==> src/rtl/store_aux.sv <==
// store_aux: store-merge helper for the MIPS multicycle datapath.
//
// This block builds the 32-bit word that is written back to memory for sw, sh
// and sb. It takes the low word, halfword or byte of the store-data register
// and merges it into the current memory word. The result is registered, so it
// appears one cycle after the inputs are sampled.
//
// Ports:
//   clk       rising-edge system clock
//   reset     asynchronous, active-high; clears data_out and byte_en at once
//   selector  store type: 00=sw, 01=sh, 10=sb, 11=no-store
//   data_0    store data (rt / B register value)
//   data_1    current memory word (MDR) at the target address
//   data_out  registered merged word for the memory write-data port
//   byte_en   registered with data_out; bit i set means byte i of data_out
//             came from data_0
//
// DATA_W must stay 32. The byte and halfword lanes are hard-wired to [7:0]
// and [15:0].

module store_aux #(
  parameter int DATA_W = 32
) (
  input  logic              clk,
  input  logic              reset,
  input  logic [1:0]        selector,
  input  logic [DATA_W-1:0] data_0,
  input  logic [DATA_W-1:0] data_1,
  output logic [DATA_W-1:0] data_out,
  output logic [3:0]        byte_en
);

  localparam logic [1:0] SEL_SW = 2'b00;
  localparam logic [1:0] SEL_SH = 2'b01;
  localparam logic [1:0] SEL_SB = 2'b10;

  logic [DATA_W-1:0] merge_data;
  logic [3:0]        merge_en;

  // The default arm doubles as the no-store pass-through. An undefined
  // selector therefore rewrites the existing memory word rather than
  // injecting store data.
  always_comb begin
    merge_data = data_1;
    merge_en   = 4'b0000;
    case (selector)
      SEL_SW: begin
        merge_data = data_0;
        merge_en   = 4'b1111;
      end
      SEL_SH: begin
        merge_data = {data_1[DATA_W-1:16], data_0[15:0]};
        merge_en   = 4'b0011;
      end
      SEL_SB: begin
        merge_data = {data_1[DATA_W-1:8], data_0[7:0]};
        merge_en   = 4'b0001;
      end
      default: begin
        merge_data = data_1;
        merge_en   = 4'b0000;
      end
    endcase
  end

  always_ff @(posedge clk or posedge reset) begin
    if (reset) begin
      data_out <= '0;
      byte_en  <= 4'b0000;
    end else begin
      data_out <= merge_data;
      byte_en  <= merge_en;
    end
  end

endmodule

==> config.mk <==
export PLATFORM = ihp-sg13g2
export DESIGN_NAME = store_aux
export DESIGN_NICKNAME = d
export VERILOG_FILES = /design/src/rtl/store_aux.sv
export SDC_FILE = /design/constraint.sdc
export NUM_CORES = 1
export LEC_CHECK = 0
export ABC_CLOCK_PERIOD_IN_PS = 3000
export BUFFER_PORTS_ARGS = -buffer_cell sg13g2_buf_2
export CORE_UTILIZATION = 45
export DETAILED_ROUTE_END_ITERATION = 7
export PLACE_DENSITY = 0.86
export SLEW_MARGIN = 20
export SYNTH_ARGS = -nofsm -noshare
export SYNTH_HDL_FRONTEND = slang
export SYNTH_SLANG_ARGS = --single-unit
==> constraint.sdc <==
create_clock -name clk -period 3 [get_ports clk]
set_clock_uncertainty 0.05 [all_clocks]
set_input_delay 0.3 -clock clk [delete_from_list [all_inputs] [get_ports clk]]
set_output_delay 0.3 -clock clk [all_outputs]
set_load 0.02 [all_outputs]
==> results.txt <==
- The run finished with clean final reports.
- Share of layout cells above drive strength 1: 60.91%
* CTS buffer count: 9
- Violation count after the first detailed-route iteration: 85
* Slew @ Worst Pin: 0.2146 ns
* Relative slew margins: 91.44%
- P&R area growth vs syn: 45.25%
* Initial antenna violation count: 0
- The tightest hold path in the finished design has a slack of 0.1805 ns.
- Arr. time, crit path: 1.15 ns
- STA puts the critical path data required time at 3.04 ns.
- The total overflow left after global routing is 0.
* Logic depth of the worst path, buffers included: 5
* CP max-delay cell: buf_1
* GRT Resource Usage Total: 6.924%
- Across the whole layout, storage elements account for 1715 sq um.
* Kind of critical path: primary input to register
- Cell repeated most along the worst path: buf_1
* Max Fclk: 904.5 MHz
* Most frequently used cell type in the post-synthesis netlist: dfrbpq_1
* Num rows: 18
- The first global-routing pass estimated 8.575 mm of wire.
- The clock network accounts for 21.8% of the total power.
* Internal Dissipation: 830.2 uW
- After global routing, the most crowded layer is Metal2.
- Using the TritonRoute via totals, the vias-per-cell ratio works out to 4.939.
- H-tree depth: 3
- Post-synthesis cell type with the largest combined area: dfrbpq_1
- Number of iterations in the first detailed-routing pass: 4
- Worst setup path endpoint: data_out[27]$_DFF_PP0_
- Routability congestion estimate from global placement: 0.5808
- Synthesis handed over a netlist of 75 instances.
- In the finished design, the share of the clock period the worst path needs comes to 36.85%.
- The synthesized netlist occupies a cell area of 2406 sq um.
* Number of tapcells: 0
* Buffers & Inverters on Critical Path: 3
- The number of endpoints with negative hold slack in the final report came to 0.
- GRT Metal3 Usage: 10.33%
* Number of nets with antenna violations after routing: 0
* Vert. Die Dim: 108.1 um
- Combinational fraction of design power: 11.8%
- Average wire per cell in the routed design: 29.94 um
- Worst setup SP type: primary input
- Metal4 capacity usage during global routing: 0%
- IR analysis of the VDD net gives a maximum drop of 3.046 mV.
- Number of global-route vias before repair: 1039
- In the global route stage, Metal2 resource usage came out at 18.44%.
- The average instance in the mapped netlist occupies 32.08 sq um.
- Placeable core region: 4932 sq um
- Hold wc startpoint: selector[1]
- TritonCTS clock tree: done
- In this run the power density over the cells is 283.7 nW/um^2.
- Total vias in the final route: 973
- For this run, the number of Yosys warnings is 1.
- Max-fanout violation count: 0
* Number of buffers added for setup after CTS: 0
- The die covers 11690 sq um.
- Net Sw Power: 160.9 uW
- The net count of the finished layout is 262.
- Diode count: 0
* Ranking of synthesized cells by area: dfrbpq_1 (71%), mux2_1 (19%), mux2_2 (5.8%)
- After clock tree synthesis, the clock-pin slew on the worst setup and hold paths is 0.04 ns.
- Final setup violation count: 0
- After detailed routing, the total wire length is 5.899 mm.
- Sequential cell fraction of total power: 66.4%
* Number of buffers inserted for hold repair after clock tree synthesis: 0
- Cell at the root of the clock tree: buf_4
- The die is 108.1 um wide.
- Most used standard cells in the synthesized netlist: dfrbpq_1 (35), mux2_1 (25), mux2_2 (7)
* Leak: 115.6 nW
- For the final routed database, the setup TNS stands at 0 ns.
* Cell family contributing the most delay on the critical path: buffers and inverters
* Syn nets: 143
- Synth top area share: 71.27%
- Once the clock tree was built, the resizer swapped 0 gates to a different size.
- Subtracting the final worst setup slack from the clock period gives 1.106 ns.
- Setup repair after global routing left no endpoint under its margin.
- Summed over all nets, the half-perimeter wirelength after detailed placement is 5.148 mm.
* Flip-flop cell with the highest count after synthesis: dfrbpq_1
- The max-slew violation total from the final report came to 0.
- Multi-input gate area: 611.5 sq um
- The number of different library cells used by synthesis comes to 9.
* Capturing element type of the critical path: register
* Filler cell count: 232
- Port buffering added 103 buffers.
- Launching instance or port of the critical path: selector[1]
* Top Ports: 104
* Residual DRC count: 0
* Seq/Total Area, Yosys: 71.27%
* Number of violations of the max-capacitance limit: 0
* Delay of the slowest critical-path stage: 0.25 ns
- Largest net degree at the start of global routing: 9
* Total clock sinks: 35
* Switching share of power: 16.23%
* Critical Path Fanout Max: 8
- Starting density of the core: 48.79%
- In this run, synthesis produced a sequential element count of 35.
* Buffers from clock root to sink, at most: 2
- The tightest min-delay check is of the primary input to register type.
- Critical path, cell by cell: buf_2 > nor2_2 > buf_1 > buf_1 > mux2_1
==> state kept, by name (all words and copies together) (netlist names) <==
name,count
data_out,32
byte_en,3
==> layout by cell type (no fill, tap or decap) <==
master,instances
nor2_2,1
nand2_1,1
mux2_1,25
mux2_2,7
buf_2,103
dfrbpq_1,35
buf_1,9
inv_1,7
buf_4,9
==> worst min path at each step <==
stage                      endpoint  slack, ns  cells past startpoint
6_report       byte_en[1]$_DFF_PP0_       0.18                      2
5_1_grt        byte_en[1]$_DFF_PP0_       0.16                      2
4_1_cts        byte_en[1]$_DFF_PP0_       0.17                      2
3_3_place_gp   byte_en[1]$_DFF_PP0_       0.40                      2
3_5_place_dp   byte_en[1]$_DFF_PP0_       0.39                      2
2_1_floorplan  byte_en[1]$_DFF_PP0_       0.38                      2
==> cell type report <==
| class | instances | area share (%) |
|---|---|---|
| Clock buffer | 9 | 3.738 |
| Clock inverter | 5 | 0.7788 |
| Inverter | 2 | 0.3115 |
| Multi-Input combinational cell | 34 | 17.50 |
| Sequential cell | 35 | 49.07 |
| Timing Repair Buffer | 112 | 28.61 |
==> metrics by stage <==
| step | utilization, % | power [mW] | setup slack [ns] | cells | area (sq um) |
|---|---|---|---|---|---|
| finish | 70.86 | 0.9912 | 1.894 | 197 | 3495 |
| global route | 70.86 | 1.024 | 1.831 | 197 | 3495 |
| CTS | 70.86 | 0.9989 | 1.884 | 197 | 3495 |
| detailed placement | 67.66 | 0.7819 | 1.653 | 183 | 3337 |
| global placement | 67.66 | 0.7775 | 1.750 | 183 | 3337 |
| floorplan | - | 0.7202 | 1.835 | 75 | 2406 |
==> layer usage <==
layer | share of wire, % | wire length, um
Metal5 | 0 | 0
Metal4 | 0.49 | 29
Metal3 | 42 | 2481
Metal2 | 57 | 3388
==> cell families (layout without fill, tap and decap cells) <==
family	Yosys count	after routing	share of synthesized area, %
flip-flops	35	35	71.27
multiplexers	32	32	24.66
buffers and inverters	6	128	3.318
AND/OR/NAND/NOR	2	2	0.7541
==> power by group through the flow <==
stage / combinational [mW] / clock (mW) / sequential, mW
2_1_floorplan: 0.0365 / 0 / 0.684
6_report: 0.117 / 0.216 / 0.658
4_1_cts: 0.119 / 0.223 / 0.658
3_5_place_dp: 0.119 / 0 / 0.663
5_1_grt: 0.125 / 0.240 / 0.659
3_3_place_gp: 0.115 / 0 / 0.663
No activity file was read; power rests on OpenSTA's default activity.
